==> src/rtl/instr_fetch_pkg.sv <==
// Shared definitions for the instruction fetch unit: word width, reset vector,
// FSM state encoding and fetch timeout limit.
package instr_fetch_pkg;

   localparam int unsigned WORD_W        = 16;
   localparam int unsigned WAIT_W        = 4;
   localparam int unsigned TIMEOUT_LIMIT = 16;

   typedef logic [WORD_W-1:0] word_t;

   localparam word_t RESET_VECTOR = 16'h0000;

   localparam logic [1:0] ST_IDLE  = 2'd0;
   localparam logic [1:0] ST_FETCH = 2'd1;
   localparam logic [1:0] ST_READY = 2'd2;

endpackage

==> src/rtl/pc_counter.sv <==
// Program counter register: async reset to the reset vector, load has
// priority over increment, increment wraps modulo 2^WORD_W.
module pc_counter
   import instr_fetch_pkg::*;
(
   input  logic  clk,
   input  logic  rst,
   input  logic  load,
   input  logic  inc,
   input  word_t load_val,
   output word_t pc
);

   word_t pc_q;
   word_t pc_d;

   always_comb begin
      pc_d = pc_q;
      if (load) begin
         pc_d = load_val;
      end else if (inc) begin
         pc_d = pc_q + word_t'(1);
      end
   end

   always_ff @(posedge clk or posedge rst) begin
      if (rst) begin
         pc_q <= RESET_VECTOR;
      end else begin
         pc_q <= pc_d;
      end
   end

   assign pc = pc_q;

endmodule

==> src/rtl/instr_fetch.sv <==
// Instruction fetch unit: IDLE/FETCH/READY FSM, RAM read handshake and IR.
// Define FETCH_TIMEOUT_EN to enable the 16-cycle fetch timeout and sticky fetch_err.
module instr_fetch
   import instr_fetch_pkg::*;
(
   input  logic              clk,
   input  logic              rst,
   input  logic              pc_enable,
   input  logic              instr_enable,
   input  logic              pcin,
   input  logic [WORD_W-1:0] bus_in,
   output logic [WORD_W-1:0] mem_addr,
   output logic              mem_rd,
   input  logic              mem_ack,
   input  logic [WORD_W-1:0] mem_rdata,
   output logic [WORD_W-1:0] instr,
   output logic              instr_valid,
   output logic [WORD_W-1:0] pc,
   output logic              fetch_err
);

   logic [1:0] state_q, state_d;
   logic       mem_rd_q, mem_rd_d;
   word_t      mem_addr_q, mem_addr_d;
   word_t      instr_q, instr_d;
   logic       instr_valid_q, instr_valid_d;
   logic       pc_inc;
   logic       timeout;
   word_t      pc_cur;

   // An ack only counts while a request is actually on the bus.
   logic ack_seen;
   assign ack_seen = (state_q == ST_FETCH) && mem_rd_q && mem_ack;

`ifdef FETCH_TIMEOUT_EN
   localparam logic [WAIT_W-1:0] WAIT_MAX = WAIT_W'(TIMEOUT_LIMIT - 1);

   logic [WAIT_W-1:0] wait_q, wait_d;
   logic              fetch_err_q, fetch_err_d;

   assign timeout = (state_q == ST_FETCH) && mem_rd_q && !mem_ack && !pcin
                    && (wait_q == WAIT_MAX);

   always_comb begin
      wait_d      = '0;
      fetch_err_d = fetch_err_q | timeout;
      if ((state_q == ST_FETCH) && mem_rd_q && !mem_ack && !pcin && !timeout) begin
         wait_d = wait_q + WAIT_W'(1);
      end
   end

   always_ff @(posedge clk or posedge rst) begin
      if (rst) begin
         wait_q      <= '0;
         fetch_err_q <= 1'b0;
      end else begin
         wait_q      <= wait_d;
         fetch_err_q <= fetch_err_d;
      end
   end

   assign fetch_err = fetch_err_q;
`else
   assign timeout   = 1'b0;
   assign fetch_err = 1'b0;
`endif

   always_comb begin
      state_d       = state_q;
      mem_rd_d      = mem_rd_q;
      mem_addr_d    = mem_addr_q;
      instr_d       = instr_q;
      instr_valid_d = instr_valid_q;
      pc_inc        = 1'b0;
      case (state_q)
         ST_IDLE: begin
            if (!pcin && pc_enable) begin
               state_d    = ST_FETCH;
               mem_rd_d   = 1'b1;
               mem_addr_d = pc_cur;
            end
         end
         ST_FETCH: begin
            // A jump drops the request for one cycle; the re-issue picks up the new pc.
            if (pcin) begin
               mem_rd_d = 1'b0;
            end else if (!mem_rd_q) begin
               mem_rd_d   = 1'b1;
               mem_addr_d = pc_cur;
            end else if (ack_seen) begin
               if (instr_enable) begin
                  instr_d       = mem_rdata;
                  instr_valid_d = 1'b1;
                  pc_inc        = 1'b1;
                  mem_rd_d      = 1'b0;
                  state_d       = ST_READY;
               end
            end else if (timeout) begin
               mem_rd_d = 1'b0;
               state_d  = ST_IDLE;
            end
         end
         ST_READY: begin
            if (!pcin && pc_enable) begin
               state_d       = ST_FETCH;
               instr_valid_d = 1'b0;
               mem_rd_d      = 1'b1;
               mem_addr_d    = pc_cur;
            end
         end
         default: begin
            state_d  = ST_IDLE;
            mem_rd_d = 1'b0;
         end
      endcase
   end

   always_ff @(posedge clk or posedge rst) begin
      if (rst) begin
         state_q       <= ST_IDLE;
         mem_rd_q      <= 1'b0;
         mem_addr_q    <= '0;
         instr_q       <= '0;
         instr_valid_q <= 1'b0;
      end else begin
         state_q       <= state_d;
         mem_rd_q      <= mem_rd_d;
         mem_addr_q    <= mem_addr_d;
         instr_q       <= instr_d;
         instr_valid_q <= instr_valid_d;
      end
   end

   pc_counter u_pc_counter (
      .clk      (clk),
      .rst      (rst),
      .load     (pcin),
      .inc      (pc_inc),
      .load_val (bus_in),
      .pc       (pc_cur)
   );

   assign mem_rd      = mem_rd_q;
   assign mem_addr    = mem_addr_q;
   assign instr       = instr_q;
   assign instr_valid = instr_valid_q;
   assign pc          = pc_cur;

endmodule

==> config.mk <==
export PLATFORM = asap7
export DESIGN_NAME = instr_fetch
export DESIGN_NICKNAME = d
export VERILOG_FILES = /design/src/rtl/instr_fetch_pkg.sv /design/src/rtl/pc_counter.sv /design/src/rtl/instr_fetch.sv
export SDC_FILE = /design/constraint.sdc
export NUM_CORES = 1
export LEC_CHECK = 0
export BUFFER_PORTS_ARGS = -buffer_cell BUFx2_ASAP7_75t_R
export CAP_MARGIN = 25
export CORE_MARGIN = 1
export CORE_UTILIZATION = 53
export CORNER = TC
export CTS_CLUSTER_DIAMETER = 5
export CTS_CLUSTER_SIZE = 8
export DETAILED_ROUTE_END_ITERATION = 8
export GPL_TIMING_DRIVEN = 1
export PLACE_DENSITY = 0.81
export SYNTH_ARGS = -nofsm -noshare
export SYNTH_HDL_FRONTEND = slang
export SYNTH_SLANG_ARGS = --single-unit
==> constraint.sdc <==
# times in ps, capacitances in fF
create_clock -name clk -period 350 [get_ports clk]
set_clock_uncertainty 15 [all_clocks]
set_input_delay 70 -clock clk [delete_from_list [all_inputs] [get_ports clk]]
set_output_delay 70 -clock clk [all_outputs]
set_load 0.5 [all_outputs]
==> results of run 1 <==
worst max-delay path, cell delays in order, from the launching register on:
cell,delay [ps]
DFFASRHQNx1,82
OR4x1,63
BUFx3,34
OR3x1,41
NAND2x1,19
AND5x1,38
cells in the mapped netlist:
master and instances:
AND4x1 2, OA211x2 4, BUFx3 2, BUFx2 17, DFFASRHQNx1 52, TIELOx1 1
NAND2x1 24, AOI21x1 3, OR2x2 1, OR5x1 6, AND5x1 4, OR4x1 9
OR4x2 1, OA21x2 34, TIEHIx1 1, BUFx6f 1, OR3x1 26, AO31x2 7
INVx1 55, AO32x1 3, OAI21x1 5, AND3x1 1, AO22x1 3, NOR2x1 6
AND2x2 12, XNOR2x2 1, NOR3x1 2, AO21x1 7, AO211x2 1
sequential cells by signal, summed over array words and instances (netlist names):
name / cells
instr: 16
instr_valid: 1
mem_addr: 16
mem_rd: 1
state_q: 2
u_pc_counter.pc: 16
power by group through the flow:
stage	sequential [mW]	clock [mW]	combinational (mW)
2_1_floorplan	0.298	0	0.204
3_3_place_gp	0.306	0	0.285
3_5_place_dp	0.307	0	0.290
4_1_cts	0.300	0.0845	0.290
5_1_grt	0.304	0.0889	0.305
6_report	0.300	0.0839	0.288
cells by family (layout without fill, tap and decap cells):
group / count (synthesis) / after routing / synth area share
AND/OR/NAND/NOR: 94 / 94 / 0.217
buffers and inverters: 75 / 160 / 0.0970
AO/OA/AOI/OAI: 67 / 67 / 0.198
flip-flops: 52 / 52 / 0.482
other: 2 / 53 / 0.00214
XOR/XNOR: 1 / 1 / 0.00392
layout make-up:
cell class | instances | area, sq um
repair buffers | 97 | 7.28
fillers | 466 | 24.2
inverters | 55 | 2.42
flip-flops and latches | 52 | 19.7
clock inverters | 1 | 0.0875
clock buffers | 7 | 0.612
tie cells | 53 | 2.32
multi-input cells | 162 | 17.1
well taps | 64 | 1.87
per-layer routing:
layer	GRT usage	vias up
M6	0	0
M3	0.175	228
M1	-	1183
M5	0.0359	0
M4	0.0303	62
M7	0	-
M2	0.203	1675
per-stage QoR:
stage | instances | setup slack, ps
floorplan | 342 | 59.5
global placement | 483 | 51.2
detailed placement | 483 | 47.8
CTS | 491 | 40.8
global route | 491 | 31.7
finish | 491 | 38.0
worst paths after layout:
path,end,cells after the start
worst min-delay path,instr[14],2
max in group asynchronous,u_pc_counter.pc[2],3
worst max register to register,u_pc_counter.pc[14],5
min in group asynchronous,instr[3],2
worst max-delay path,u_pc_counter.pc[14],5
worst min register to register,instr_valid,1
==> metrics.md, run 1 <==
| Metric | Value |
|---|---|
| Status | completed |
| Io pins | 89 |
| DRT Pass-1 Iters | 3 |
| Psw | 220 uW |
| Synth Instances | 291 |
| Via density | 6.41 |
| Switching portion of total power | 0.328 |
| #FFs+latches synth | 52 |
| Post_cts resized | 0 |
| Final hold slack | 8.27 ps |
| Fraction of layout cells with a size suffix above 1 | 0.391 |
| Hold Crit Class | in -> reg |
| Core area | 75.6 sq um |
| Final WL | 832 um |
| Seq/Total Area, Yosys | 0.482 |
| CP arrival | 337 ps |
| Port bufs | 87 |
| Die Y-Extent | 10.8 um |
| Worst-Skew Late Latency | 59 ps |
| Initial Util | 0.541 |
| WL M2 | 279 um |
| Gpl congestion | 0.527 |
| Final Instance Area | 51.4 sq um |
| Hpwl dp | 647 um |
| Ant diodes | 0 |
| DP Area | 50.7 sq um |
| Critical R2R Launch | u_pc_counter.pc[1] |
| CTS Buf Count | 5 |
| Routed vias | 3148 |
| Most common cell after layout, fill and taps aside | BUFx2 |
| DRT antenna net count | 0 |
| Max Root-Sink Buffers | 2 |
| Post-synth top area share | 0.482 |
| Mapped Area | 40.9 sq um |
| M3 WL | 402 um |
| Pin count of the biggest net entering global routing | 36 |
| Crit Path Max Fanout | 6 |
| M4 routed WL | 97 um |
| Post-route DRC | 0 |
| Hold Fails Final Rpt | 0 |
| Fmax | 3.21 GHz |
| Total Power Consumption | 672 uW |
| Setup bufs post-CTS | 0 |
| # rows | 32 |
| P_int | 452 uW |
| Global-route wire length before repair | 1.33 mm |
| Critical path capture point type | flop |
| CTS clk-pin slew, worst paths | 47 ps |
| Post-layout nets | 464 |
| Highest metal used | M5 |
| R2R setup slack | 38 ps |
| Sequential Power Share | 0.447 |
| Min-delay src | mem_rdata[14] |
| Clock power frac | 0.125 |
| Setup violators final | 0 |
| Yosys synthesis warning count | 1 |
| Worst path required time | 375 ps |
| RSZ-0062 raised after global routing | no |
| Setup crit start | u_pc_counter.pc[1] |
| Area delta synth->final | 25.8% |
| Initial drt markers | 82 |
| Cell taking the most area after synthesis | DFFASRHQNx1 |
| # Max-Cap Violations | 0 |
| Count of pins over their slew limit | 0 |
| Power Density | 13100 nW/um^2 |
| Synthesized area per cell | 0.140 sq um |
| Max rail drop VDD | 0.00332 V |
| Fin Setup TNS | 0 ps |
| Synth top area cells | DFFASRHQNx1 48%, OA21x2 8.5%, INVx1 5.9% |
| Final period utilization | 0.891 |
| CTS tree | done |
| Post-layout minimum cycle time | 312 ps |
| Combinational power share | 0.428 |
| Total Routing Usage GR | 0.0900 |
| Leakage | 32.6 nW |
| Grt ovf | 0 |
| Die width | 10.8 um |
| Slew @ Worst Pin | 141 ps |
| Critical path type | reg -> reg |
| Most frequent cells in the layout | 93 x BUFx2, 54 x INVx1, 52 x DFFASRHQNx1, 52 x TIEHIx1, 34 x OA21x2 |
| Avg WL per Cell | 1.69 um |
| H-tree depth | 2 |
| CTS Sinks | 52 |
| Clk root buf | BUFx2 |
| Die Footprint | 116 sq um |
| # hold bufs at CTS | 0 |
| Rel. slew slack | 0.560 |
| Critical Path Source Type | flop |
| Yosys cell types | 29 |
| Final Core Density | 0.680 |
| Vias in the first global route | 2933 |
(Power assumes the default switching activity.)
==> run 2: changes to the inputs <==
--- a/config.mk
+++ b/config.mk
@@ -15,6 +15,7 @@
 export DETAILED_ROUTE_END_ITERATION = 8
 export GPL_TIMING_DRIVEN = 1
 export PLACE_DENSITY = 0.81
+export RECOVER_POWER = 25
 export SYNTH_ARGS = -nofsm -noshare
 export SYNTH_HDL_FRONTEND = slang
 export SYNTH_SLANG_ARGS = --single-unit
==> run 2 against run 1 <==
  * Total power hardly changed
  * Worst setup slack worse by 0.13 ps
  * Via count about the same
  * Flip-flop and latch count did not move
  * Worst hold slack barely moved
  * Largest power group unchanged
  * Design area shrank 0.17%
  * Core utilization fell by 0.12 points
  * Clock power about the same
  * Largest cell class unchanged
==> metrics.md, run 2 (synthesized netlist as in run 1, its figures left out) <==
| Metric | Value |
|---|---|
| Status | completed |
| Grt ovf | 0 (unchanged) |
| Fraction of layout cells with a size suffix above 1 | 0.389 (-0.00234) |
| Most common cell after layout, fill and taps aside | BUFx2 |
| Final Instance Area | 51.3 sq um (-0.17%) |
| Routed vias | 3147 (-0.032%) |
| Crit Path Max Fanout | 12 (+6) |
| Combinational power share | 0.428 (about the same) |
| Clock power frac | 0.125 (about the same) |
| Port bufs | 87 (unchanged) |
| Fin Setup TNS | 0 ps (unchanged) |
| CP bufs+invs | 2 (+1) |
| Sequential Power Share | 0.447 (about the same) |
| Hold Crit Class | in -> reg |
| Global-route wire length before repair | 1.33 mm (unchanged) |
| Die Y-Extent | 10.8 um (unchanged) |
| Worst-case reg-to-reg path depth | 5 (unchanged) |
| Die width | 10.8 um (unchanged) |
| CP top delay family | flip-flops |
| Most Frequent Cell on Critical Path | AO31x2 |
| Die Footprint | 116 sq um (unchanged) |
| CTS clk-pin slew, worst paths | 47 ps (about the same) |
| RSZ-0062 raised after global routing | no |
| Initial Util | 0.541 (unchanged) |
| Max rail drop VDD | 0.00330 V (-0.35%) |
| Psw | 220 uW (about the same) |
| Io pins | 89 (unchanged) |
| Ant diodes | 0 (unchanged) |
| Most frequent cells in the layout | 94 x BUFx2, 55 x INVx1, 52 x DFFASRHQNx1, 52 x TIEHIx1, 34 x OA21x2 |
| H-tree depth | 2 (unchanged) |
| RR Endpoint | u_pc_counter.pc[12] |
| Critical Path Source Type | flop |
| Worst Slack Setup Final | 37.9 ps (-0.132 ps) |
| Slew @ Worst Pin | 268 ps (+127 ps) |
| Critical path type | reg -> reg |
| Count of pins over their slew limit | 0 (unchanged) |
| DRT antenna net count | 0 (unchanged) |
| Critical R2R Launch | state_q[0] |
| Worst path required time | 378 ps (+3 ps) |
| Max Root-Sink Buffers | 2 (unchanged) |
| Vias in the first global route | 2933 (unchanged) |
| R2R setup slack | 38 ps (about the same) |
| CTS Sinks | 52 (unchanged) |
| # Max-Cap Violations | 0 (unchanged) |
| Min-delay src | mem_rdata[14] |
| Via density | 6.41 (about the same) |
| Setup violators final | 0 (unchanged) |
| Hpwl dp | 647 um (unchanged) |
| Setup WS pre-CTS | 47.8 ps (unchanged) |
| Core area | 75.6 sq um (unchanged) |
| Power Density | 13100 nW/um^2 (+0.15%) |
| Post-layout minimum cycle time | 312 ps (+0.132 ps) |
| Final WL | 832 um (unchanged) |
| Post_cts resized | 0 (unchanged) |
| CTS Buf Count | 5 (unchanged) |
| Leakage | 32.4 nW (-0.50%) |
| Critical Path, Cell by Cell | INVx1, AND5x1, BUFx3, AO31x2, AO31x2 |
| Pin count of the biggest net entering global routing | 36 (unchanged) |
| WHS Endpoint | instr[14] |
| # hold bufs at CTS | 0 (unchanged) |
| Final period utilization | 0.892 (about the same) |
| CP arrival | 340 ps (+3 ps) |
| Gpl congestion | 0.527 (unchanged) |
| Worst-Skew Late Latency | 59 ps (about the same) |
| Post-layout nets | 464 (unchanged) |
| Fmax | 3.20 GHz (about the same) |
| Rel. slew slack | 0.162 (-0.398) |
| Critical path capture point type | flop |
| DP Area | 50.7 sq um (unchanged) |
| Max incr delay on CP | 93 ps (+11 ps) |
| # rows | 32 (unchanged) |
| Setup bufs post-CTS | 0 (unchanged) |
| Hold Fails Final Rpt | 0 (unchanged) |
| Initial drt markers | 82 (unchanged) |
| CTS tree | done |
| Post-route DRC | 0 (unchanged) |
| CP max stage cell | DFFASRHQNx1 |
| Clk root buf | BUFx2 |
| Worst hold path depth | 2 (unchanged) |
| P_int | 452 uW (about the same) |
| Avg WL per Cell | 1.69 um (unchanged) |
| Total Routing Usage GR | 0.0900 (unchanged) |
| DRT Pass-1 Iters | 3 (unchanged) |
| Area delta synth->final | 25.5% |
| Switching portion of total power | 0.328 (about the same) |
[run 2: changes by cell type in the layout (fill, tap and decap cells not counted)]
cell    delta
INVx1      +1
BUFx6f     -1
BUFx2      +1
INVx2      -1
[run 2: cell type report]
cell class | count | area, sq um
well taps | 64 | 1.87
tie cells | 53 | 2.32
multi-input cells | 162 | 17.1
inverters | 55 | 2.41
repair buffers | 97 | 7.20
clock buffers | 7 | 0.612
clock inverters | 1 | 0.0875
flip-flops and latches | 52 | 19.7
fillers | 469 | 24.3
[run 2: worst max path at each step]
stage | start | end | slack, ps | cells after the start
final | state_q[0] | u_pc_counter.pc[12] | 38 | 5
after global routing | state_q[0] | u_pc_counter.pc[12] | 32 | 5
after CTS | state_q[0] | u_pc_counter.pc[12] | 41 | 5
after detailed placement | mem_ack | u_pc_counter.pc[13] | 48 | 6
after global placement | mem_ack | u_pc_counter.pc[13] | 51 | 6
after floorplan | u_pc_counter.pc[0] | u_pc_counter.pc[8] | 59 | 5
[run 2: power by group through the flow]
stage / combinational [mW] / sequential (mW) / clock [mW]
after floorplan: 0.204 / 0.298 / 0
after global placement: 0.285 / 0.306 / 0
after detailed placement: 0.290 / 0.307 / 0
after CTS: 0.290 / 0.300 / 0.0845
after global routing: 0.304 / 0.304 / 0.0889
final: 0.287 / 0.300 / 0.0839
[run 2: per-stage QoR]
stage               std cells  power, mW  utilization  hold slack (ps)
global placement          483      0.591        0.671             43.2
detailed placement        483      0.597        0.671             43.5
finish                    491      0.672        0.679             8.30
CTS                       491      0.675        0.680             8.27
global route              491      0.697        0.679             4.86
floorplan                 342      0.502            -             41.2
[run 2: metal layers]
metal / global-route usage / up-vias / wire length, um
M2: 0.203 / 1678 / 281
M4: 0.0303 / 62 / 96
M7: 0 / - / 0
M3: 0.175 / 224 / 401
M1: - / 1183 / -
M5: 0.0359 / 0 / 53
M6: 0 / 0 / 0
==> run 3: changes to the inputs <==
--- a/config.mk
+++ b/config.mk
@@ -7,14 +7,16 @@
 export LEC_CHECK = 0
 export BUFFER_PORTS_ARGS = -buffer_cell BUFx2_ASAP7_75t_R
 export CAP_MARGIN = 25
+export CELL_PAD_IN_SITES_DETAIL_PLACEMENT = 0
+export CELL_PAD_IN_SITES_GLOBAL_PLACEMENT = 1
 export CORE_MARGIN = 1
-export CORE_UTILIZATION = 53
+export CORE_UTILIZATION = 42
 export CORNER = TC
 export CTS_CLUSTER_DIAMETER = 5
 export CTS_CLUSTER_SIZE = 8
 export DETAILED_ROUTE_END_ITERATION = 8
 export GPL_TIMING_DRIVEN = 1
-export PLACE_DENSITY = 0.81
+export PLACE_DENSITY_LB_ADDON = 0.1
 export RECOVER_POWER = 25
 export SYNTH_ARGS = -nofsm -noshare
 export SYNTH_HDL_FRONTEND = slang
==> run 3 against run 2 <==
  * Clock-buffer cell count is 2 lower
  * Fmax rose by 0.70%
  * Global-route usage fell by 1.2 points
  * Via count barely moved
  * Critical endpoint is now u_pc_counter.pc[8]
  * Worst hold slack lost 0.47 ps
  * The flow now finishes with violations (capacitance limit, slew limit)
  * Worst setup slack better by 2.2 ps
  * First-iteration DRC count fell by 32%
  * Combinational power is essentially flat
==> metrics.md, run 3 (synthesized netlist as in run 1, its figures left out) <==
| Metric | Value |
|---|---|
| Status | complete, but fails checks |
| Failing checks | capacitance limit, slew limit |
| Io pins | 89 (unchanged) |
| Psw | 219 uW (-0.29%) |
| Count of pins over their slew limit | 53 (+53) |
| Worst path required time | 397 ps (+19 ps) |
| DRT antenna net count | 0 (unchanged) |
| Post-route DRC | 0 (unchanged) |
| Max Root-Sink Buffers | 2 (unchanged) |
| Via density | 6.34 (-1.1%) |
| Initial drt markers | 56 (-32%) |
| Critical R2R Launch | u_pc_counter.pc[1] |
| Gpl congestion | 0.583 (+11%) |
| Final hold slack | 7.83 ps (-0.468 ps) |
| Fmax | 3.23 GHz (+0.70%) |
| Port bufs | 87 (unchanged) |
| Slew @ Worst Pin | 451 ps (+183 ps) |
| Hpwl dp | 645 um (-0.36%) |
| Routed vias | 3145 (-0.064%) |
| CTS Sinks | 52 (unchanged) |
| Setup violators final | 0 (unchanged) |
| Max rail drop VDD | 0.00352 V (+6.4%) |
| Worst hold path depth | 2 (unchanged) |
| Power Density | 12800 nW/um^2 (-1.9%) |
| Die Footprint | 141 sq um (+21%) |
| Post-layout minimum cycle time | 310 ps (-2.18 ps) |
| M3 WL | 400 um (-0.25%) |
| R2R setup slack | 40 ps (+2 ps) |
| Worst-case reg-to-reg path depth | 4 (-1) |
| Switching portion of total power | 0.334 (+0.00605) |
| Grt ovf | 0 (unchanged) |
| Fraction of layout cells with a size suffix above 1 | 0.384 (-0.00432) |
| RSZ-0062 raised after global routing | no |
| Critical path capture point type | flop |
| CP arrival | 357 ps (+17 ps) |
| WL M2 | 338 um (+20%) |
| Combinational power share | 0.435 (+0.007) |
| Crit Path Max Fanout | 10 (-2) |
| M4 routed WL | 88 um (-8.3%) |
| Rel. slew slack | -0.410 (-0.573) |
| # Max-Cap Violations | 1 (+1) |
| Fin Setup TNS | 0 ps (unchanged) |
| CTS clk-pin slew, worst paths | 49 ps (+2 ps) |
| Hold Fails Final Rpt | 0 (unchanged) |
| Area delta synth->final | 25.3% |
| CTS tree | done |
| Worst-Skew Late Latency | 59 ps (about the same) |
| CTS Buf Count | 5 (unchanged) |
| Vias in the first global route | 2821 (-3.8%) |
| Hold Crit Class | in -> reg |
| Die Y-Extent | 11.9 um (+10%) |
| Capture point of the worst path | u_pc_counter.pc[8] |
| Final period utilization | 0.885 (-0.00623) |
| Core area | 95.5 sq um (+26%) |
| # hold bufs at CTS | 0 (unchanged) |
| Final WL | 873 um (+4.9%) |
| Avg WL per Cell | 1.76 um (+3.9%) |
| Clock power frac | 0.111 (-0.014) |
| Setup bufs post-CTS | 0 (unchanged) |
| Post_cts resized | 0 (unchanged) |
| Initial Util | 0.428 (-0.113) |
| Clk root buf | BUFx2 |
| Setup crit start | u_pc_counter.pc[1] |
| H-tree depth | 2 (unchanged) |
| Post-layout nets | 462 (-0.43%) |
| Critical Path Source Type | flop |
| Global-route wire length before repair | 1.39 mm (+4.5%) |
| Most common cell after layout, fill and taps aside | BUFx2 |
| Ant diodes | 0 (unchanged) |
| Leakage | 31.9 nW (-1.6%) |
| Critical path type | reg -> reg |
| Most frequent cells in the layout | 92 x BUFx2, 55 x INVx1, 52 x DFFASRHQNx1, 52 x TIEHIx1, 34 x OA21x2 |
| DRT Pass-1 Iters | 3 (unchanged) |
| # rows | 36 (+13%) |
| Pin count of the biggest net entering global routing | 53 (+47%) |
| Die width | 11.9 um (+10%) |
| Fillers | 547 (+17%) |
| RR Endpoint | u_pc_counter.pc[8] |
| P_int | 438 uW (-3.0%) |
| Total Routing Usage GR | 0.0776 (-0.0124) |
| Sequential Power Share | 0.454 (+0.007) |
[run 3: power by group through the flow]
stage / combinational [mW] / sequential, mW / clock, mW
6_report: 0.286 / 0.299 / 0.0731
5_1_grt: 0.305 / 0.303 / 0.0784
4_1_cts: 0.289 / 0.299 / 0.0747
3_5_place_dp: 0.289 / 0.305 / 0
3_3_place_gp: 0.288 / 0.305 / 0
2_1_floorplan: 0.204 / 0.298 / 0
[run 3: through the flow]
stage	utilization	std cells	total power, mW	area [sq um]	setup WS, ps
floorplan	-	342	0.502	43.1	59.5
global placement	0.531	489	0.592	50.7	45.0
detailed placement	0.531	489	0.594	50.7	42.7
CTS	0.536	496	0.663	51.2	42.4
global route	0.536	496	0.687	51.2	35.8
finish	0.536	496	0.658	51.2	40.1
[run 3: worst min-delay path by stage]
stage / end / startpoint
6_report: instr[10] / mem_rdata[10]
5_1_grt: u_pc_counter.pc[4] / bus_in[4]
4_1_cts: u_pc_counter.pc[4] / bus_in[4]
3_5_place_dp: instr_valid / instr_valid
3_3_place_gp: instr_valid / instr_valid
2_1_floorplan: instr_valid / instr_valid
[run 3: critical path: stages (launching register included)]
cell and delay (ps):
DFFASRHQNx1 81, OR4x1 74, OR4x1 55, OR5x1 48, OA211x2 38
[run 3: layout make-up]
| type | instances | area, sq um | share of cell area |
|---|---|---|---|
| Timing Repair Buffer | 95 | 7.04 | 0.138 |
| Clock buffer | 5 | 0.365 | 0.00712 |
| Inverter | 55 | 2.41 | 0.0470 |
| Multi-Input combinational cell | 162 | 17.1 | 0.334 |
| Sequential cell | 52 | 19.7 | 0.385 |
| Tap cell | 72 | 2.10 | 0.0410 |
| Tie cell | 53 | 2.32 | 0.0453 |
| Clock inverter | 2 | 0.146 | 0.00285 |
[run 3: layer usage]
layer | track usage | up-vias | share of wire
M1 | - | 1178 | -
M4 | 0.0265 | 61 | 0.10
M3 | 0.142 | 205 | 0.46
M6 | 0 | 0 | 0
M5 | 0.0280 | 0 | 0.053
M7 | 0 | - | 0
M2 | 0.188 | 1701 | 0.39
